Note: the PDK is modified. The flow below ran on IHP SG13G2 with a modified .lib file, in which the cells' delays, pin capacitances and power were randomly rescaled. The results are therefore not those of the original IHP SG13G2. The other PDK files (.lef, .gds, wire RC) are unchanged.

--- config.mk ---
export PLATFORM = ihp-sg13g2
export DESIGN_NAME = bch15_7_decode_ctrl
export DESIGN_NICKNAME = d
export VERILOG_FILES = /design/src/rtl/bch15_7_decode_ctrl.sv
export SDC_FILE = /design/constraint.sdc
export NUM_CORES = 1
export LEC_CHECK = 0
export BUFFER_PORTS_ARGS = -buffer_cell sg13g2_buf_2
export CORE_MARGIN = 18
export CORE_UTILIZATION = 54
export DETAILED_ROUTE_END_ITERATION = 8
export LIB_FILES = /design/modified/sg13g2_stdcell_typ_1p20V_25C.lib
export MAX_ROUTING_LAYER = Metal4
export PLACE_DENSITY = 0.78
export SYNTH_ARGS = -nofsm -noshare
export SYNTH_HDL_FRONTEND = slang
export SYNTH_SLANG_ARGS = --single-unit
--- constraint.sdc ---
create_clock -name clk -period 1.4 [get_ports clk]
set_input_delay 0 -clock clk [delete_from_list [all_inputs] [get_ports clk]]
set_output_delay 0 -clock clk [all_outputs]
set_load 0.1 [all_outputs]
--- src/rtl/bch15_7_decode_ctrl.sv ---
// BCH(15,7) t=2 decoder over GF(16), x^4+x+1: serial syndromes,
// Peterson locator solve, serial Chien search, valid/ready on both sides.
module bch15_7_decode_ctrl #(
    parameter bit SKIP_CLEAN = 1'b0
) (
    input  logic        clk,
    input  logic        rst,
    input  logic        in_valid,
    output logic        in_ready,
    input  logic [14:0] in_cw,
    output logic        out_valid,
    input  logic        out_ready,
    output logic [14:0] out_cw,
    output logic [6:0]  out_msg,
    output logic [1:0]  err_count,
    output logic        uncorr,
    output logic [3:0]  syn_s1,
    output logic [3:0]  syn_s3
);

    typedef enum logic [2:0] {IDLE, SYND, SOLVE, CHIEN, OUT} state_t;

    state_t      state, next;
    logic [3:0]  cnt;
    logic [14:0] raw, work;
    logic [3:0]  s1, s3, t1, t2;
    logic [1:0]  deg, roots;

    function automatic logic [3:0] gf_mul(input logic [3:0] a, input logic [3:0] b);
        logic [3:0] p;
        logic [3:0] x;
        p = 4'h0;
        x = a;
        for (int k = 0; k < 4; k++) begin
            if (b[k]) p = p ^ x;
            x = {x[2:0], 1'b0} ^ (x[3] ? 4'h3 : 4'h0);
        end
        return p;
    endfunction

    function automatic logic [3:0] gf_inv(input logic [3:0] a);
        logic [3:0] r;
        case (a)
            4'h1: r = 4'h1;  4'h2: r = 4'h9;  4'h3: r = 4'hE;  4'h4: r = 4'hD;
            4'h5: r = 4'hB;  4'h6: r = 4'h7;  4'h7: r = 4'h6;  4'h8: r = 4'hF;
            4'h9: r = 4'h2;  4'hA: r = 4'hC;  4'hB: r = 4'h5;  4'hC: r = 4'hA;
            4'hD: r = 4'h4;  4'hE: r = 4'h3;  4'hF: r = 4'h8;
            default: r = 4'h0;
        endcase
        return r;
    endfunction

    logic        bit_in, clean, s1z_bad, single, hit, chien_ok, last, skip_out;
    logic [3:0]  s1_cube, sig2_calc;
    logic [1:0]  roots_final;
    logic [14:0] work_flip;

    always_comb begin
        bit_in      = raw[4'd14 - cnt];
        last        = (cnt == 4'd14);
        s1_cube     = gf_mul(gf_mul(s1, s1), s1);
        sig2_calc   = gf_mul(s3, gf_inv(s1)) ^ gf_mul(s1, s1);
        clean       = (s1 == 4'h0) && (s3 == 4'h0);
        s1z_bad     = (s1 == 4'h0) && (s3 != 4'h0);
        single      = (s1 != 4'h0) && (s3 == s1_cube);
        skip_out    = s1z_bad || (SKIP_CLEAN && clean);
        hit         = ((4'h1 ^ t1 ^ t2) == 4'h0);
        roots_final = roots + {1'b0, hit};
        chien_ok    = (roots_final == deg);
        work_flip   = work ^ (hit ? (15'd1 << cnt) : 15'd0);
    end

    always_ff @(posedge clk) begin
        if (rst) state <= IDLE;
        else     state <= next;
    end

    always_comb begin
        next = state;
        unique case (state)
            IDLE:    if (in_valid) next = SYND;
            SYND:    if (last) next = SOLVE;
            SOLVE:   next = skip_out ? OUT : CHIEN;
            CHIEN:   if (last) next = OUT;
            OUT:     if (out_ready) next = IDLE;
            default: next = IDLE;
        endcase
    end

    always_comb begin
        in_ready  = (state == IDLE);
        out_valid = (state == OUT);
    end

    assign out_msg = out_cw[14:8];

    always_ff @(posedge clk) begin
        if (rst) begin
            cnt       <= 4'd0;
            raw       <= 15'd0;
            work      <= 15'd0;
            s1        <= 4'h0;
            s3        <= 4'h0;
            t1        <= 4'h0;
            t2        <= 4'h0;
            deg       <= 2'd0;
            roots     <= 2'd0;
            out_cw    <= 15'd0;
            err_count <= 2'd0;
            uncorr    <= 1'b0;
            syn_s1    <= 4'h0;
            syn_s3    <= 4'h0;
        end else begin
            unique case (state)
                IDLE: if (in_valid) begin
                    raw  <= in_cw;
                    work <= in_cw;
                    s1   <= 4'h0;
                    s3   <= 4'h0;
                    cnt  <= 4'd0;
                end
                SYND: begin
                    s1  <= gf_mul(s1, 4'h2) ^ {3'b000, bit_in};
                    s3  <= gf_mul(s3, 4'h8) ^ {3'b000, bit_in};
                    cnt <= last ? 4'd0 : cnt + 4'd1;
                end
                SOLVE: begin
                    t1    <= clean ? 4'h0 : s1;
                    t2    <= (clean || single) ? 4'h0 : sig2_calc;
                    deg   <= clean ? 2'd0 : (single ? 2'd1 : 2'd2);
                    roots <= 2'd0;
                    cnt   <= 4'd0;
                    if (skip_out) begin
                        out_cw    <= raw;
                        err_count <= 2'd0;
                        uncorr    <= s1z_bad;
                        syn_s1    <= s1;
                        syn_s3    <= s3;
                    end
                end
                CHIEN: begin
                    // terms step by alpha^-1 (0x9) and alpha^-2 (0xD)
                    work  <= work_flip;
                    roots <= roots_final;
                    t1    <= gf_mul(t1, 4'h9);
                    t2    <= gf_mul(t2, 4'hD);
                    cnt   <= last ? 4'd0 : cnt + 4'd1;
                    if (last) begin
                        out_cw    <= chien_ok ? work_flip : raw;
                        err_count <= chien_ok ? roots_final : 2'd0;
                        uncorr    <= !chien_ok;
                        syn_s1    <= s1;
                        syn_s3    <= s3;
                    end
                end
                OUT: ;
                default: ;
            endcase
        end
    end

endmodule

--- ihp-sg13g2_excerpts/config.mk ---
# From ihp-sg13g2/config.mk (excerpt)
# The design's config.mk overrides what is set with ?=.
export DONT_USE_CELLS += \
sg13g2_lgcp_1 \
sg13g2_sighold \
sg13g2_slgcp_1 \
sg13g2_dfrbp_2
export MIN_ROUTING_LAYER    ?= Metal2
export MAX_ROUTING_LAYER    ?= Metal5
--- ihp-sg13g2_excerpts/tech.lef ---
# From ihp-sg13g2/lef/sg13g2_tech.lef (excerpt)
LAYER Metal2
  TYPE ROUTING ;
  DIRECTION VERTICAL ;
  PITCH 0.48 ;
  WIDTH 0.20 ;
END Metal2
LAYER Metal3
  TYPE ROUTING ;
  DIRECTION HORIZONTAL ;
  PITCH 0.42 ;
  WIDTH 0.20 ;
END Metal3
LAYER Metal4
  TYPE ROUTING ;
  DIRECTION VERTICAL ;
  PITCH 0.48 ;
  WIDTH 0.20 ;
END Metal4
LAYER Metal5
  TYPE ROUTING ;
  DIRECTION HORIZONTAL ;
  PITCH 0.42 ;
  WIDTH 0.20 ;
END Metal5
# From ihp-sg13g2/lef/sg13g2_stdcell.lef (excerpt)
SITE CoreSite
  CLASS CORE ;
  SIZE 0.48 BY 3.78 ;
END CoreSite
--- ihp-sg13g2_excerpts/setRC.tcl ---
# From ihp-sg13g2/setRC.tcl (excerpt)
# kohm/um and pF/um, for estimates until the routed wires are extracted.
set_layer_rc -layer Metal2 -resistance 2.53519E-03 -capacitance 1.69121E-04
set_layer_rc -layer Metal3 -resistance 1.54329E-03 -capacitance 1.82832E-04
set_layer_rc -layer Metal4 -resistance 6.31424E-04 -capacitance 1.66454E-04
set_layer_rc -layer Metal5 -resistance 6.84051E-04 -capacitance 8.57431E-05
set_wire_rc -signal -resistance 2.07259E-03 -capacitance 1.73072E-04
set_wire_rc -clock -resistance 2.48603E-03 -capacitance 1.44812E-04
--- ihp-sg13g2_excerpts/modified/cells.lib ---
/* Modified .lib (not the original IHP SG13G2 values) */
/* An excerpt, not the whole library; the values are the modified ones that the flow read. Cells:
   for some kinds of gate, the type with the most instances after synthesis of the first run. Some
   cells of the worst setup path after layout of the first run are included. Delay tables are given
   for some arcs of that path, cut to the rows and columns near its slews and loads. Where several
   tables fit an arc's edges, the slowest sets its delay; tables that set no delay on this path are
   left out. The other tables are samples, cut to their first index points. Everything else is left
   out. */
/* /design/modified/sg13g2_stdcell_typ_1p20V_25C.lib (modified) */
library (sg13g2_stdcell_typ_1p20V_25C) {
  delay_model : table_lookup;
  capacitive_load_unit (1,pf);
  leakage_power_unit : "1pW";
  time_unit : "1ns";
  voltage_unit : "1V";
  nom_voltage : 1.2;
  power_lut_template (POWER_7x7ds1) {
    variable_1 : input_transition_time;
    variable_2 : total_output_net_capacitance;
  }
  lu_table_template (TIMING_DELAY_7x7ds1) {
    variable_1 : input_net_transition;
    variable_2 : total_output_net_capacitance;
  }
  power_lut_template (passive_POWER_7x1ds1) {
    variable_1 : input_transition_time;
  }
  cell (sg13g2_a21oi_1) {
    area : 9.072;
    cell_leakage_power : 78.9891;
    pin (Y) {
      direction : "output";
      function : "!((A1*A2)+B1)";
      max_capacitance : 0.3;
    }
    pin (A1) {
      direction : "input";
      capacitance : 0.00343587;
      rise_capacitance : 0.00340395;
      fall_capacitance : 0.00346779;
    }
    pin (A2) {
      direction : "input";
      capacitance : 0.00347642;
      rise_capacitance : 0.00352923;
      fall_capacitance : 0.0034236;
    }
    pin (B1) {
      direction : "input";
      capacitance : 0.00328125;
      rise_capacitance : 0.00336163;
      fall_capacitance : 0.00320088;
    }
  }
  cell (sg13g2_a21oi_2) {
    area : 14.5152;
    pin (Y) {
      direction : "output";
      function : "!((A1*A2)+B1)";
      max_capacitance : 0.6;
      timing () {
        related_pin : "B1";
        timing_sense : negative_unate;
        timing_type : combinational;
        when : "(A1 * !A2)";
        cell_fall (TIMING_DELAY_7x7ds1) {
          index_1 ("0.174, 0.3294");
          index_2 ("0.001, 0.0468");
          values ( \
            "0.0642341, 0.199153", \
            "0.0803437, 0.265512" \
          );
        }
      }
    }
    pin (A1) {
      direction : "input";
      capacitance : 0.00662687;
      rise_capacitance : 0.00656425;
      fall_capacitance : 0.00668947;
    }
    pin (A2) {
      direction : "input";
      capacitance : 0.00693152;
      rise_capacitance : 0.00703535;
      fall_capacitance : 0.00682769;
    }
    pin (B1) {
      direction : "input";
      capacitance : 0.00642973;
      rise_capacitance : 0.00659108;
      fall_capacitance : 0.00626836;
    }
  }
  cell (sg13g2_and2_1) {
    area : 9.072;
    cell_leakage_power : 110.088;
    pin (X) {
      direction : "output";
      function : "(A*B)";
      max_capacitance : 0.3;
      timing () {
        related_pin : "A";
        timing_sense : positive_unate;
        timing_type : combinational;
        cell_rise (TIMING_DELAY_7x7ds1) {
          index_1 ("0.0186, 0.0966");
          index_2 ("0.001, 0.0234, 0.039");
          values ( \
            "0.0510491, 0.104013, 0.137664", \
            "0.0758351, 0.129549, 0.163141" \
          );
        }
      }
    }
    pin (A) {
      direction : "input";
      capacitance : 0.00264426;
      rise_capacitance : 0.00264614;
      fall_capacitance : 0.00264237;
    }
    pin (B) {
      direction : "input";
      capacitance : 0.00263756;
      rise_capacitance : 0.00269308;
      fall_capacitance : 0.00258205;
    }
  }
  cell (sg13g2_buf_1) {
    area : 7.2576;
    cell_leakage_power : 73.9124;
    pin (X) {
      direction : "output";
      function : "A";
      max_capacitance : 0.3;
    }
    pin (A) {
      direction : "input";
      capacitance : 0.00251236;
      rise_capacitance : 0.00254493;
      fall_capacitance : 0.0024798;
    }
  }
  cell (sg13g2_buf_8) {
    area : 23.5872;
    pin (X) {
      direction : "output";
      function : "A";
      max_capacitance : 2.4;
      timing () {
        related_pin : "A";
        timing_sense : positive_unate;
        timing_type : combinational;
        cell_rise (TIMING_DELAY_7x7ds1) {
          index_1 ("0.0186, 0.0966");
          index_2 ("0.001, 0.1872");
          values ( \
            "0.0469311, 0.108117", \
            "0.0786899, 0.140864" \
          );
        }
      }
    }
    pin (A) {
      direction : "input";
      capacitance : 0.00950802;
      rise_capacitance : 0.00966682;
      fall_capacitance : 0.00934922;
    }
  }
  cell (sg13g2_dfrbpq_1) {
    area : 48.9888;
    cell_leakage_power : 633.04;
    pin (Q) {
      direction : "output";
      function : "IQ";
      max_capacitance : 0.3;
      timing () {
        related_pin : "CLK";
        timing_sense : non_unate;
        timing_type : rising_edge;
        cell_rise (TIMING_DELAY_7x7ds1) {
          index_1 ("0.0186, 0.0966, 0.174");
          index_2 ("0.001, 0.0234");
          values ( \
            "0.15006, 0.212694", \
            "0.186128, 0.249314", \
            "0.21077, 0.27384" \
          );
        }
      }
    }
    pin (CLK) {
      direction : "input";
      capacitance : 0.00271429;
      rise_capacitance : 0.00290996;
      fall_capacitance : 0.002486;
      internal_power () {
        rise_power (passive_POWER_7x1ds1) {
          index_1 ("0.0186, 0.0966");
          values ( \
            "0.0150236, 0.0144983" \
          );
        }
      }
    }
    pin (D) {
      direction : "input";
      capacitance : 0.00139123;
      rise_capacitance : 0.00138134;
      fall_capacitance : 0.00140113;
    }
    pin (RESET_B) {
      direction : "input";
      capacitance : 0.00498493;
      rise_capacitance : 0.00499466;
      fall_capacitance : 0.00497681;
    }
    ff (IQ,IQN) {
      clear : "RESET_B'";
      clocked_on : "CLK";
      next_state : "D";
    }
  }
  cell (sg13g2_inv_1) {
    area : 5.4432;
    cell_leakage_power : 57.3329;
    pin (Y) {
      direction : "output";
      function : "!(A)";
      max_capacitance : 0.3;
      timing () {
        related_pin : "A";
        timing_sense : negative_unate;
        timing_type : combinational;
        cell_rise (TIMING_DELAY_7x7ds1) {
          index_1 ("0.0186, 0.0966, 0.174");
          index_2 ("0.001, 0.0234, 0.039");
          values ( \
            "0.0180969, 0.0747093, 0.112761", \
            "0.0350534, 0.112094, 0.151661", \
            "0.0435242, 0.141706, 0.185889" \
          );
        }
      }
    }
    pin (A) {
      direction : "input";
      capacitance : 0.00295347;
      rise_capacitance : 0.00300678;
      fall_capacitance : 0.00290018;
    }
  }
  cell (sg13g2_mux2_1) {
    area : 18.144;
    cell_leakage_power : 298.07;
    pin (X) {
      direction : "output";
      function : "(!S*A0)+(S*A1)";
      max_capacitance : 0.3;
      timing () {
        related_pin : "S";
        timing_sense : negative_unate;
        timing_type : combinational;
        when : "(A0 * !A1)";
        cell_fall (TIMING_DELAY_7x7ds1) {
          index_1 ("0.0186, 0.0966");
          index_2 ("0.001, 0.0234");
          values ( \
            "0.164942, 0.243574", \
            "0.20467, 0.283216" \
          );
        }
      }
    }
    pin (A0) {
      direction : "input";
      capacitance : 0.00319763;
      rise_capacitance : 0.00324646;
      fall_capacitance : 0.00314879;
    }
    pin (A1) {
      direction : "input";
      capacitance : 0.0033173;
      rise_capacitance : 0.00336594;
      fall_capacitance : 0.00326867;
    }
    pin (S) {
      direction : "input";
      capacitance : 0.00580786;
      rise_capacitance : 0.00586108;
      fall_capacitance : 0.00575463;
    }
  }
  cell (sg13g2_nand2_1) {
    area : 7.2576;
    cell_leakage_power : 68.2463;
    pin (Y) {
      direction : "output";
      function : "!(A*B)";
      max_capacitance : 0.3;
      internal_power () {
        related_pin : "B";
        rise_power (POWER_7x7ds1) {
          index_1 ("0.0186, 0.0966, 0.174");
          index_2 ("0.001, 0.0234, 0.039");
          values ( \
            "0.00180306, 0.00193944, 0.00191662", \
            "0.00166205, 0.00181361, 0.00181841", \
            "0.00176959, 0.00175661, 0.00179091" \
          );
        }
      }
    }
    pin (A) {
      direction : "input";
      capacitance : 0.00389601;
      rise_capacitance : 0.00395231;
      fall_capacitance : 0.0038397;
    }
    pin (B) {
      direction : "input";
      capacitance : 0.00402046;
      rise_capacitance : 0.00417964;
      fall_capacitance : 0.00386127;
    }
  }
  cell (sg13g2_nand3_1) {
    area : 9.072;
    pin (Y) {
      direction : "output";
      function : "!(A*B*C)";
      max_capacitance : 0.3;
      timing () {
        related_pin : "A";
        timing_sense : negative_unate;
        timing_type : combinational;
        cell_fall (TIMING_DELAY_7x7ds1) {
          index_1 ("0.0186, 0.0966");
          index_2 ("0.001, 0.0234, 0.039");
          values ( \
            "0.0320686, 0.131577, 0.199513", \
            "0.050677, 0.158469, 0.226792" \
          );
        }
      }
    }
    pin (A) {
      direction : "input";
      capacitance : 0.00388769;
      rise_capacitance : 0.00393625;
      fall_capacitance : 0.00383913;
    }
    pin (B) {
      direction : "input";
      capacitance : 0.00406281;
      rise_capacitance : 0.00420513;
      fall_capacitance : 0.00392049;
    }
    pin (C) {
      direction : "input";
      capacitance : 0.00402188;
      rise_capacitance : 0.00418534;
      fall_capacitance : 0.00385842;
    }
  }
  cell (sg13g2_nor2_1) {
    area : 7.2576;
    cell_leakage_power : 92.8743;
    pin (Y) {
      direction : "output";
      function : "!(A+B)";
      max_capacitance : 0.3;
    }
    pin (A) {
      direction : "input";
      capacitance : 0.00349678;
      rise_capacitance : 0.00346401;
      fall_capacitance : 0.00352956;
    }
    pin (B) {
      direction : "input";
      capacitance : 0.00335692;
      rise_capacitance : 0.00344169;
      fall_capacitance : 0.00327214;
    }
  }
  cell (sg13g2_nor4_2) {
    area : 21.7728;
    pin (Y) {
      direction : "output";
      function : "!(A+B+C+D)";
      max_capacitance : 0.6;
      timing () {
        related_pin : "C";
        timing_sense : negative_unate;
        timing_type : combinational;
        cell_rise (TIMING_DELAY_7x7ds1) {
          index_1 ("0.0186, 0.0966");
          index_2 ("0.001, 0.0468");
          values ( \
            "0.118022, 0.472793", \
            "0.148563, 0.506491" \
          );
        }
      }
    }
    pin (A) {
      direction : "input";
      capacitance : 0.00662271;
      rise_capacitance : 0.0065462;
      fall_capacitance : 0.00669921;
    }
    pin (B) {
      direction : "input";
      capacitance : 0.00657473;
      rise_capacitance : 0.00655478;
      fall_capacitance : 0.00659467;
    }
    pin (C) {
      direction : "input";
      capacitance : 0.00652287;
      rise_capacitance : 0.00655517;
      fall_capacitance : 0.00649057;
    }
    pin (D) {
      direction : "input";
      capacitance : 0.00636407;
      rise_capacitance : 0.00657648;
      fall_capacitance : 0.00615165;
    }
  }
  cell (sg13g2_o21ai_1) {
    area : 9.072;
    cell_leakage_power : 184.894;
    pin (Y) {
      direction : "output";
      function : "!((A1+A2)*B1)";
      max_capacitance : 0.3;
      timing () {
        related_pin : "A1";
        timing_sense : negative_unate;
        timing_type : combinational;
        cell_rise (TIMING_DELAY_7x7ds1) {
          index_1 ("0.0186, 0.0966");
          index_2 ("0.001, 0.0234");
          values ( \
            "0.0528048, 0.176665", \
            "0.0753252, 0.202265" \
          );
        }
      }
    }
    pin (A1) {
      direction : "input";
      capacitance : 0.00468645;
      rise_capacitance : 0.00481521;
      fall_capacitance : 0.0045577;
    }
    pin (A2) {
      direction : "input";
      capacitance : 0.00464343;
      rise_capacitance : 0.00490328;
      fall_capacitance : 0.00438359;
    }
    pin (B1) {
      direction : "input";
      capacitance : 0.00446139;
      rise_capacitance : 0.00458647;
      fall_capacitance : 0.0043363;
    }
  }
  cell (sg13g2_or2_1) {
    area : 9.072;
    cell_leakage_power : 144.768;
    pin (X) {
      direction : "output";
      function : "(A+B)";
      max_capacitance : 0.3;
      timing () {
        related_pin : "A";
        timing_sense : positive_unate;
        timing_type : combinational;
        cell_rise (TIMING_DELAY_7x7ds1) {
          index_1 ("0.0186, 0.0966");
          index_2 ("0.001, 0.0234");
          values ( \
            "0.0417114, 0.0905323", \
            "0.0692125, 0.118421" \
          );
        }
      }
    }
    pin (A) {
      direction : "input";
      capacitance : 0.002765;
      rise_capacitance : 0.00275442;
      fall_capacitance : 0.00277557;
    }
    pin (B) {
      direction : "input";
      capacitance : 0.00257277;
      rise_capacitance : 0.00263084;
      fall_capacitance : 0.0025147;
    }
  }
  cell (sg13g2_tiehi) {
    area : 7.2576;
    cell_leakage_power : 74.3246;
    pin (L_HI) {
      direction : "output";
      function : "1";
    }
  }
  cell (sg13g2_xnor2_1) {
    area : 14.5152;
    cell_leakage_power : 142.18;
    pin (Y) {
      direction : "output";
      function : "!(A^B)";
      max_capacitance : 0.3;
      timing () {
        related_pin : "A";
        timing_sense : positive_unate;
        timing_type : combinational;
        when : "B";
        cell_fall (TIMING_DELAY_7x7ds1) {
          index_1 ("0.0186, 0.0966, 0.174");
          index_2 ("0.001, 0.0234");
          values ( \
            "0.0740407, 0.174668", \
            "0.111003, 0.211842", \
            "0.135381, 0.236716" \
          );
        }
      }
      internal_power () {
        related_pin : "B";
        rise_power (POWER_7x7ds1) {
          index_1 ("0.0186, 0.0966");
          index_2 ("0.001, 0.0234, 0.039");
          values ( \
            "0.00875013, 0.00871376, 0.00851524", \
            "0.00837922, 0.00855263, 0.00851049" \
          );
        }
      }
    }
    pin (A) {
      direction : "input";
      capacitance : 0.00719589;
      rise_capacitance : 0.00723837;
      fall_capacitance : 0.00715341;
    }
    pin (B) {
      direction : "input";
      capacitance : 0.00651304;
      rise_capacitance : 0.0065403;
      fall_capacitance : 0.00648577;
    }
  }
}
The following results are with the modified .lib, not the original.
## After elaboration in Yosys (flattened, before gate mapping)

Memory sizes are Yosys's and may differ from the RTL's. A register that Yosys moved wholly into a read port is not among the register bits.
Cells that the tools add are included.

- Register bits: 83
- Memory bits (read-only): 64
- Bits of input ports: 19
- Output and inout port bits: 35
- Logic and storage cells: 157
- Memories: 1

- $add $sub $neg: 3
- Order comparisons: 1
- Equality and inequality tests: 12
- Shifts and indexed selects: 1
- Multiplexer cells: 69
- Bitwise logic cells: 33
- Reductions and logical operators: 22

Memory list:

| name | words | width | read ports | clocked after Yosys merged registers in | wr ports | line | source |
|---|---|---|---|---|---|---|---|
| (no name shown) | 16 | 4 | 1 | 1 | 0 | 43 | `case (a)` |

Operators by type and width:

| kind | number |
|---|---|
| two-way mux 4 bit | 22 |
| two-way mux 15 bit | 5 |
| one-hot mux 15 bit (2 select lines) | 2 |
| bitwise XOR 4 x 2 -> 4 bit | 15 |
| bitwise XOR 4 bit | 14 |
| one-hot mux 4 bit (2 select lines) | 6 |
| two-way mux 2 bit | 20 |
| two-way mux 3 bit | 5 |
| one-hot mux 3 bit (5 select lines) | 1 |
| left shift 1 x 4 -> 15 bit (first input constant) | 1 |
| bitwise XOR 15 bit | 1 |
| logical NOT 4 bit | 3 |
| one-hot mux 4 bit (3 select lines) | 1 |
| != test 2 bit (second input constant) | 4 |
| one-hot mux 2 bit (2 select lines) | 2 |
| AND reduction 2 bit | 4 |
| nonzero test 4 bit | 2 |
| bitwise XOR 4 x 1 -> 4 bit | 2 |
| == test 3 x 2 -> 1 bit (second input constant) | 2 |
| nonzero test 2 bit | 3 |
| less-than comparator 4 x 5 -> 1 bit (second input constant) | 1 |
| adder 4 x 1 -> 4 bit (second input constant) | 1 |
| binary-select mux 1 bit (select 4 bit) | 1 |
| == test 4 bit | 1 |
| other kinds (18) | 22 |

## Logic depth before layout (Yosys ltp)

Gate-level depths: netlist of the first run.

- Depth after elaboration: 21
- Gate-level depth with buffers: 10
- Mapped depth without buffers: 7

## Worst setup path after synthesis of the first run

OpenSTA, ideal clock, no wires.

- Path kind: register -> register
- Start: reg state[0]
- End: reg work[10]
- Library setup time: 121 ps
- Data arrival time: 2226 ps
- Data required time: 1279 ps
- Setup slack: -947 ps
- Cell stages (with the launch flop): 10
- Buffers on the path: 3
- Period minus slack after synthesis: 2347 ps
- Cell sequence: dfrbpq_1 > buf_2 > nor3_1 > and2_1 > buf_1 > buf_2 > nand2_1 > nand3_1 > o21ai_1 > nor2_1

- Word-level cells in the longest chain between the ends: 3
- Elaborated cells between the ends (all ways): 6
- Classes of those cells: 2 x eq/ne; 1 x mux; 3 x reduce/logical

RTL lines:

| what | line | source |
|---|---|---|
| start: declaration | 23 | `state_t state, next;` |
| start signal: assignment | 75 | `else state <= next;` |
| logical NOT 3 bit (*) | -- |  |
| net in_ready | 9 | `output logic in_ready,` |
| != test 2 bit (no source line) or nonzero test 2 bit (tied branches) | -- |  |
| AND reduction 2 bit (no source line) | -- |  |
| end signal: assignment | 117 | `work <= in_cw;` |
| end signal: assignment | 143 | `work <= work_flip;` |
| end: declaration | 25 | `logic [14:0] raw, work;` |

The timed path passes the listed nets; every way through them passes the cells marked *.
A chain may end at the register's enable or synchronous reset.

## The excerpt's cells in the synthesized netlist of the first run

Instances and area:

| cell type | number | total area (um^2) |
|---|---|---|
| nand2_1 | 103 | 747.5 |
| dfrbpq_1 | 87 | 4262.0 |
| nand3_1 | 78 | 707.6 |
| nor2_1 | 61 | 442.7 |
| a21oi_1 | 48 | 435.5 |
| o21ai_1 | 41 | 372.0 |
| buf_1 | 41 | 297.6 |
| xnor2_1 | 37 | 537.1 |
| inv_1 | 15 | 81.6 |
| and2_1 | 13 | 117.9 |
| mux2_1 | 12 | 217.7 |
| buf_8 | 6 | 141.5 |
| a21oi_2 | 6 | 87.1 |
| or2_1 | 4 | 36.3 |
| nor4_2 | 3 | 65.3 |
| tiehi | 1 | 7.3 |
| other types (22) | 131 | 1518.0 |
| total | 687 | 10074.7 |

## Cell delays on the worst setup path of the routed design of the first run

With extracted wires. A load is pins plus wire; the timer also models wire resistance, so a delay can differ from the table's value at that load.

- Path kind: register -> register
- Clock arrival at the launching flip-flop: 0.2833 ns

Arc by arc:

| cell type | pins | edges | wire delay to the input (ns) | slew at the input (ns) | fanout | load (pF) | cell delay (ns) | output arrival (ns) |
|---|---|---|---|---|---|---|---|---|
| dfrbpq_1 | CLK to Q | rise to rise | 0.0000 | 0.0289 | 2 | 0.0135 | 0.1897 | 0.4730 |
| buf_2 | A to X | rise to rise | 0.0002 | 0.0609 | 7 | 0.0492 | 0.1260 | 0.5991 |
| buf_1 | A to X | rise to rise | 0.0004 | 0.0899 | 4 | 0.0266 | 0.1303 | 0.7299 |
| nand3_1 | A to Y | rise to fall | 0.0004 | 0.0963 | 2 | 0.0116 | 0.1015 | 0.8318 |
| xnor2_1 | A to Y | fall to fall | 0.0001 | 0.0899 | 1 | 0.0047 | 0.1244 | 0.9562 |
| buf_2 | A to X | fall to fall | 0.0000 | 0.0542 | 6 | 0.0328 | 0.1013 | 1.0576 |
| nor4_2 | C to Y | fall to rise | 0.0002 | 0.0526 | 1 | 0.0132 | 0.2263 | 1.2840 |
| a21oi_2 | B1 to Y | rise to fall | 0.0002 | 0.2229 | 1 | 0.0104 | 0.1004 | 1.3847 |
| nand3_1 | A to Y | fall to rise | 0.0001 | 0.0922 | 1 | 0.0137 | 0.0689 | 1.4537 |
| buf_8 | A to X | rise to rise | 0.0002 | 0.0573 | 5 | 0.0335 | 0.0733 | 1.5272 |
| mux2_1 | S to X | rise to fall | 0.0004 | 0.0258 | 1 | 0.0078 | 0.1926 | 1.7202 |
| a21oi_2 | A1 to Y | fall to rise | 0.0001 | 0.0563 | 1 | 0.0020 | 0.0744 | 1.7946 |

- Data arrival time: 1.7946 ns
- Data required time: 1.5648 ns
- Setup slack: -0.2298 ns

The following results are with the modified .lib, not the original.
==> impl_metrics.yaml, run 1 <==
finish:
  area_growth_pct: 30.0
  most-common-layout-cells: "121 x buf_1, 97 x buf_2, 87 x tiehi"
  fillers: 769
  antenna_cells: 0
  drive_gt1_share_pct: 21.2
  fin_cells: 978
  stdcell_area_um2: 13100
  final_common_cell: "buf_1"
  fin_nets: 984
drt:
  dr.first_iter.drc_count: 517
  drt-metal2-wl_um: 11800
  drt_pass1_iterations: 5
  vias: 5875
  wl_per_cell_um: 24.6
  viasPerCell: 6.01
  wl_metal4_um: 2350
  drc: 0
  wl_um: 24100
  drtAntennaViolNets: 0
  wl_metal3_um: 9930
grt:
  antenna_found_initial: 0
  grt_pass1_wl_um: 34900
  grt_pass1_vias: 5510
  gr-usage-all-layers_pct: 14.0
  grt_max_degree: 17
  overflow: 0
placement:
  place_area_um2: 11700
  globalplace.congestion: 0.572
  dp_slack_ns: -0.139
  hpwl_um: 16800
  dp_cells: 901
  io_buffers: 53
clocking:
  clk_path_buf_depth: 2
  cts_tree: "done"
  clk_pin_slew_ns: 0.03
  numCtsBuffers: 17
  cts_root_buffer: "buf_4"
  insertion_delay_ns: 0.29
  h-tree-depth: 4
  cts.sinks: 87
floorplanning:
  io_pins: 54
  fp.dieH_um: 173
  die-area_um2: 29800
  num_rows: 35
  start_util_pct: 55.9
  num_tap_cells: 0
  core_um2: 18000
  die_w_um: 173
logic_synthesis:
  synth.distinct_cells: 38
  ys_seq_area_share_pct: 42.3
  netlist_instances: 687
  synth_area_um2: 10100
  syn_avg_cell_area_um2: 14.7
  ys_ff_latch: 87
  yosys_warnings: 1
  synthFlopType: "dfrbpq_1"
sta:
  holdWs_ns: 0.203
  setup_ws_ns: -0.230
  drv_fanout: 1
  tightest_slew_ns: 0.396
  setup_tns_ns: -1.62
  clock_skew_ns: 0.00598
  post-route-min-period_ns: 1.63
  slew_viol_final: 0
  fmax_mhz: 614
  max_slew_margin_pct: 84.2
  period_share_pct: 116
  finalSetupViolations: 27
  hold_viol: 0
  rsz0062_at_grt: "yes"
worst_setup_path:
  criticalPathCategory: "register to register"
  critPathLaunchType: "register"
  worstPathCellList: "buf_2 > buf_1 > nand3_1 > xnor2_1 > buf_2 > nor4_2 > a21oi_2 > nand3_1 > buf_8 > mux2_1 > a21oi_2"
  rrSetupSlack_ns: -0.23
  slowest_delay_ns: 0.23
  crit_arrival_ns: 1.79
  crit_fanout: 7
  cp-end-kind: "register"
  slowest_stage: "nor4_2"
  required_ns: 1.56
pwr:
  power_density_nw_per_um2: 685
  peakVddDrop_mv: 15.6
  leakagePower_nw: 459
hold_path:
  hp-class: "input pin to register"
flow_run:
  maxCapViolations: 0
run_status:
  violations: "fanout limit, setup timing"
  outcome: "complete, but fails checks"
-- state kept, by name, summed over array words and instances (netlist names), named ones only --
register	count
out_cw	15
raw	15
work	15
cnt	4
s1	4
s3	4
syn_s1	4
syn_s3	4
t1	4
t2	4
state	3
deg	2
err_count	2
roots	2
uncorr	1
-- repair_timing --
| item | in CTS | in global routing |
|---|---|---|
| hold endpoints to repair | 36 | 0 |
| endpoints found under the setup margin | 36 | 52 |
| gates resized for setup | 18 | 59 |
| gates cloned | 0 | 0 |
| setup buffers | 11 | 18 |
| hold buffers | 18 | 0 |
| pin swaps | 9 | 41 |
-- worst max-delay path: cells and delay by family, from the launching register on --
kind	cells	cell delay, ns
muxes	1	0.19
DFF	1	0.19
buffers and inverters	4	0.43
AOI/OAI and AO/OA	2	0.17
and+or+nand+nor	3	0.40
xor gates and xnor gates	1	0.12
-- synthesized netlist by cell type, drive strengths merged, types with 15 or more instances --
cell type | count | area share [%]
nand2 | 103 | 7.4
nor2 | 66 | 4.9
a22oi | 18 | 1.9
xnor2 | 37 | 5.3
inv | 16 | 0.88
buf | 70 | 7.0
nor3 | 15 | 1.4
nand2b | 16 | 1.5
o21ai | 41 | 3.7
a21oi | 54 | 5.2
nand4 | 16 | 1.7
dfrbpq | 87 | 42
nand3 | 78 | 7.0
-- final timing paths --
path	cells after the start	start	endpoint
max	11	cnt[0]	register
min reg2reg	2	out_cw[7]	out_cw[7]
min	4	in_cw[5]	raw[5]
max reg2reg	11	cnt[0]	register
-- layout make-up --
class	count	area, um^2	area share (%)
multi-input combinational	513	5200	39.7
sequential	87	4280	32.7
timing repair buffer	243	2380	18.2
tie	87	631	4.82
clock buffer	32	517	3.95
inverter	16	88.9	0.679
-- stage by stage --
step | power [W] | utilization (%)
after floorplan | 0.00659 | -
after global placement | 0.00694 | 65.0
after detailed placement | 0.00701 | 65.0
after CTS | 0.00877 | 70.4
after global routing | 0.00923 | 72.6
final | 0.00897 | 72.6
-- per-layer routing --
| metal | track usage (%) | up-vias | part of all wire [%] |
|---|---|---|---|
| Metal2 | 25.5 | 2629 | 49 |
| Metal5 | - | - | 0 |
| Metal3 | 15.8 | 368 | 41 |
| Metal1 | - | 2878 | - |
| Metal4 | 0.382 | 0 | 9.8 |
-- logic make-up (layout without fill, tap and decap cells) --
logic type      after synthesis  after routing  share of synthesized area [%]
flops                        87             87                           42.3
buf+inv                      86            291                           7.91
xor+xnor                     46             46                           6.63
compound gates              122            122                           12.0
simple gates                330            330                           28.0
mux                          15             15                           3.12
other cells                   1             87                         0.0720
-- where the power goes --
part           switching (W)  internal (W)
registers           0.000153       0.00505
clock network       0.000723      0.000989
logic                0.00129      0.000758
Note: power is estimated with default switching activity, not from simulation.
==> run 2, diff against run 1 <==
- CORE_MARGIN: 18 -> 35
The following results are with the modified .lib, not the original.
==> impl_metrics.yaml, run 2 (synthesized netlist as in run 1, its figures left out) <==
worst_setup_path:
  rrSetupSlack_ns: -0.15
  criticalPathCategory: "register to register"
  critPathLaunchType: "register"
  cp_top_family: "multiplexers"
  slowest_stage: "mux4_1"
  path_buf_inv: 2
  required_ns: 1.56
  r2r_start: "cnt[1]"
  slowest_delay_ns: 0.26
  reg2reg_depth: 9
  cp-end-kind: "register"
  crit_fanout: 5
  worstPathCellList: "buf_8 > mux4_1 > mux2_2 > nor4_2 > a21oi_2 > nand3_1 > buf_8 > mux2_1 > a21oi_2"
  crit_arrival_ns: 1.71
drt:
  wl_um: 24300
  drc: 0
  dr.first_iter.drc_count: 612
  viasPerCell: 5.91
  wl_per_cell_um: 24.9
  vias: 5767
  drt_pass1_iterations: 5
  drtAntennaViolNets: 0
finish:
  fin_cells: 976
  final_core_util_pct: 72.9
  stdcell_area_um2: 13200
  final_common_cell: "buf_1"
  fin_nets: 982
  most-common-layout-cells: "120 x buf_1, 90 x buf_2, 87 x tiehi"
  fillers: 777
  antenna_cells: 0
  drive_gt1_share_pct: 21.4
  top_regs: "out_cw x15, raw x15, work x15"
  area_growth_pct: 30.5
sta:
  hold_viol: 0
  fmax_mhz: 645
  post-route-min-period_ns: 1.55
  holdWs_ns: 0.0530
  drv_fanout: 1
  period_share_pct: 111
  clock_skew_ns: 0.0108
  tightest_slew_ns: 0.393
  slew_viol_final: 0
  finalSetupViolations: 26
  rsz0062_at_grt: "yes"
  setup_ws_ns: -0.151
  max_slew_margin_pct: 84.3
grt:
  grt_pass1_wl_um: 35700
  antenna_found_initial: 0
  overflow: 0
  gr-usage-all-layers_pct: 9.82
  grt_pass1_vias: 5564
  grt_max_degree: 17
floorplanning:
  die-area_um2: 42700
  core_um2: 18000
  fp.dieH_um: 207
  die_w_um: 207
  start_util_pct: 55.9
  num_tap_cells: 0
  io_pins: 54
  num_rows: 35
hold_path:
  hold_path_depth: 4
  hp-class: "input pin to register"
  hold_path_startpoint: "in_valid"
  min_to: "raw[8]"
pwr:
  peakVddDrop_mv: 8.13
  leakagePower_nw: 455
  power_density_nw_per_um2: 682
run_status:
  outcome: "complete, but fails checks"
  violations: "fanout limit, setup timing"
flow_run:
  maxCapViolations: 0
clocking:
  clk_path_buf_depth: 2
  h-tree-depth: 4
  clk_pin_slew_ns: 0.03
  insertion_delay_ns: 0.29
  numCtsBuffers: 17
  cts.sinks: 87
  cts_tree: "done"
  cts_root_buffer: "buf_4"
placement:
  hpwl_um: 17900
  io_buffers: 53
  place_area_um2: 11700
  dp_slack_ns: -0.193
  globalplace.congestion: 0.643
  dp_cells: 907
-- run 2: cell count changes in the layout (fill, tap and decap cells not counted), moves of 2 or more --
cell,previous run,this run
dfrbpq_2,9,13
buf_2,97,90
nor2b_2,5,3
buf_4,8,13
a21oi_2,8,11
a21oi_1,46,43
dfrbpq_1,78,74
nor2_1,56,58
nor2b_1,3,5
nor2_2,10,8
-- run 2: final cells by class --
type                            instances  area [um^2]  share of cell area, %
Multi-Input combinational cell        513         5190                   39.5
Timing Repair Buffer                  241         2440                   18.5
Tie cell                               87          631                   4.80
Sequential cell                        87         4290                   32.6
Inverter                               16         88.9                  0.676
Clock buffer                           32          517                   3.93
-- run 2: worst reg2reg max path: cells and delay by family, from the launching register on --
| kind | cells | stage delay [ns] |
|---|---|---|
| multiplexers | 3 | 0.66 |
| AND/OR/NAND/NOR | 2 | 0.21 |
| buffers and inverters | 2 | 0.15 |
| flip-flops | 1 | 0.21 |
| AO/OA/AOI/OAI | 2 | 0.18 |
-- run 2: how the worst max path moves through the flow --
stage	start	cells after the start	endpoint	slack [ns]
after global routing	cnt[1]	9	register	-0.22
after CTS	cnt[1]	11	register	-0.09
after floorplan	state[0]	9	work[10]	-0.15
after global placement	cnt[0]	12	register	-0.1
final	cnt[1]	9	register	-0.15
after detailed placement	cnt[0]	12	register	-0.19
-- run 2: layer usage --
| metal | vias up | wire length [um] | track usage [%] |
|---|---|---|---|
| Metal1 | 2868 | - | - |
| Metal2 | 2615 | 12300 | 17.5 |
| Metal3 | 284 | 10600 | 11.3 |
| Metal4 | 0 | 1480 | 0.318 |
| Metal5 | - | 0 | - |
-- run 2: stage by stage --
stage | power (W) | setup TNS [ns]
floorplan | 0.00659 | -3.46
global placement | 0.00695 | -0.241
detailed placement | 0.00702 | -1.16
CTS | 0.00878 | -0.358
global route | 0.00922 | -3.47
finish | 0.00897 | -1.07
-- run 2: repair_timing --
action / CTS / global route
pin swaps: 9 / 53
gates resized for setup: 23 / 63
hold buffers: 17 / 0
setup endpoints to repair: 35 / 48
setup buffers: 3 / 18
endpoints found under the hold margin: 34 / 0
-- run 2: where the power goes --
group	internal (W)	switching (W)	total (W)
clock network	0.000989	0.000734	0.00172
logic	0.000756	0.00129	0.00205
registers	0.00506	0.000136	0.00519
==> run 3, diff against run 2 <==
- CORE_UTILIZATION: 54 -> 51
- PLACE_DENSITY: 0.78 -> 0.74
The following results are with the modified .lib, not the original.
==> impl_metrics.yaml, run 3 (synthesized netlist as in run 1, its figures left out) <==
sta:
  drv_fanout: 1
  clock_skew_ns: 0.0222
  setup_ws_ns: -0.110
  fmax_mhz: 662
  period_share_pct: 108
  max_slew_margin_pct: 84.7
  holdWs_ns: 0.0754
  rsz0062_at_grt: "yes"
  slew_viol_final: 0
  setup_tns_ns: -2.07
  hold_viol: 0
  post-route-min-period_ns: 1.51
  tightest_slew_ns: 0.385
  finalSetupViolations: 34
placement:
  globalplace.congestion: 0.664
  io_buffers: 53
  dp_cells: 912
  dp_slack_ns: -0.0758
  hpwl_um: 17600
pwr:
  peakVddDrop_mv: 9.82
  switching_power_w: 0.00217
  sw_frac_of_total_pct: 22.4
  p_int_w: 0.00753
  pwr-share-clk_pct: 26.4
  total_power_w: 0.00970
  power_density_nw_per_um2: 729
  pwr-share-comb_pct: 20.0
  p_seq_share_pct: 53.6
  leakagePower_nw: 522
finish:
  antenna_cells: 0
  drive_gt1_share_pct: 19.2
  most-common-layout-cells: "135 x buf_1, 87 x tiehi, 87 x buf_2"
  final_common_cell: "buf_1"
  area_growth_pct: 32.2
  top_regs: "out_cw x15, raw x15, work x15"
  fin_cells: 976
  fin_nets: 988
worst_setup_path:
  required_ns: 1.52
  cp_num_cells: 9
  crit_arrival_ns: 1.63
  worstPathCellList: "buf_8 > mux4_1 > mux2_2 > nor4_2 > a21oi_2 > nand3_1 > buf_8 > mux2_1 > a21oi_2"
  path_buf_inv: 2
  criticalPathCategory: "register to register"
  crit_fanout: 5
  slowest_stage: "mux4_1"
  rrSetupSlack_ns: -0.11
  cp-end-kind: "register"
  r2r_start: "cnt[1]"
  slowest_delay_ns: 0.25
  critPathLaunchType: "register"
  cp-startpoint: "cnt[1]"
  reg2reg_depth: 9
  cp_top_family: "multiplexers"
grt:
  gr-usage-all-layers_pct: 9.08
  grt_max_degree: 17
  grt_pass1_vias: 5465
  overflow: 0
  antenna_found_initial: 0
  grt_pass1_wl_um: 34800
floorplanning:
  core_um2: 19100
  fp.dieH_um: 211
  io_pins: 54
  die-area_um2: 44300
  die_w_um: 211
  num_rows: 36
  start_util_pct: 52.8
  num_tap_cells: 0
run_status:
  outcome: "complete, but fails checks"
  violations: "fanout limit, setup timing"
drt:
  drc: 0
  drtAntennaViolNets: 0
  viasPerCell: 5.76
  vias: 5622
  wl_per_cell_um: 23.4
  drt_pass1_iterations: 4
  wl_um: 22800
  dr.first_iter.drc_count: 385
clocking:
  numCtsBuffers: 17
  h-tree-depth: 4
  insertion_delay_ns: 0.26
  cts_root_buffer: "buf_8"
  cts.sinks: 87
  clk_path_buf_depth: 2
  cts_tree: "done"
  clk_pin_slew_ns: 0.02
hold_path:
  hold_path_depth: 4
  hp-class: "input pin to register"
flow_run:
  maxCapViolations: 0
-- run 3: cell count changes in the layout (fill, tap and decap cells not counted), moves of 8 or more --
cell	change
buf_1	+15
buf_16	+15
buf_4	-8
buf_8	-19
-- run 3: worst reg2reg max path, stage delays in order (launching register included) --
cell      delay [ns]
dfrbpq_2        0.19
buf_8           0.07
mux4_1          0.25
mux2_2          0.19
nor4_2          0.20
a21oi_2         0.08
nand3_1         0.06
buf_8           0.07
mux2_1          0.20
a21oi_2         0.08
-- run 3: how the worst min path moves through the flow --
stage	startpoint	to	slack (ns)
floorplan	in_cw[10]	raw[10]	0.12
global placement	rst	t2[0]	0.16
detailed placement	rst	t2[0]	0.17
CTS	in_valid	raw[6]	0.06
global route	in_valid	raw[6]	0.09
finish	in_valid	raw[6]	0.08
-- run 3: metal layers --
metal | wire length, um | GRT usage [%] | vias to the layer above
Metal5 | 0 | - | -
Metal1 | - | - | 2874
Metal3 | 10600 | 11.0 | 199
Metal2 | 11200 | 15.7 | 2549
Metal4 | 987 | 0.0967 | 0
-- run 3: power groups by stage --
stage                     registers [W]  logic, W  clock network, W
after floorplan                 0.00528   0.00131                 0
after global placement          0.00522   0.00176                 0
after detailed placement        0.00523   0.00180                 0
after CTS                       0.00520   0.00186           0.00259
after global routing            0.00522   0.00210           0.00269
final                           0.00520   0.00194           0.00256
-- run 3: area by class of cell --
type,instances,area (um^2)
sequential,87,4290
multi-input combinational,513,5160
timing repair buffer,247,2320
clock buffer,26,831
fill,861,5760
tie,87,631
inverter,16,88.9
-- run 3: what timing repair did --
item                                   CTS  global route
setup buffers                            0            22
hold buffers                            17             0
resized for setup                       11            37
pin swaps                                3            13
endpoints found under the hold margin   29             0
setup endpoints to repair               26            53
-- run 3: per-stage QoR --
step	cell area [um^2]	utilization, %
2_1_floorplan	10800	-
3_3_place_gp	11800	62.1
3_5_place_dp	11800	62.1
4_1_cts	13000	68.2
5_1_grt	13300	69.8
6_report	13300	69.8
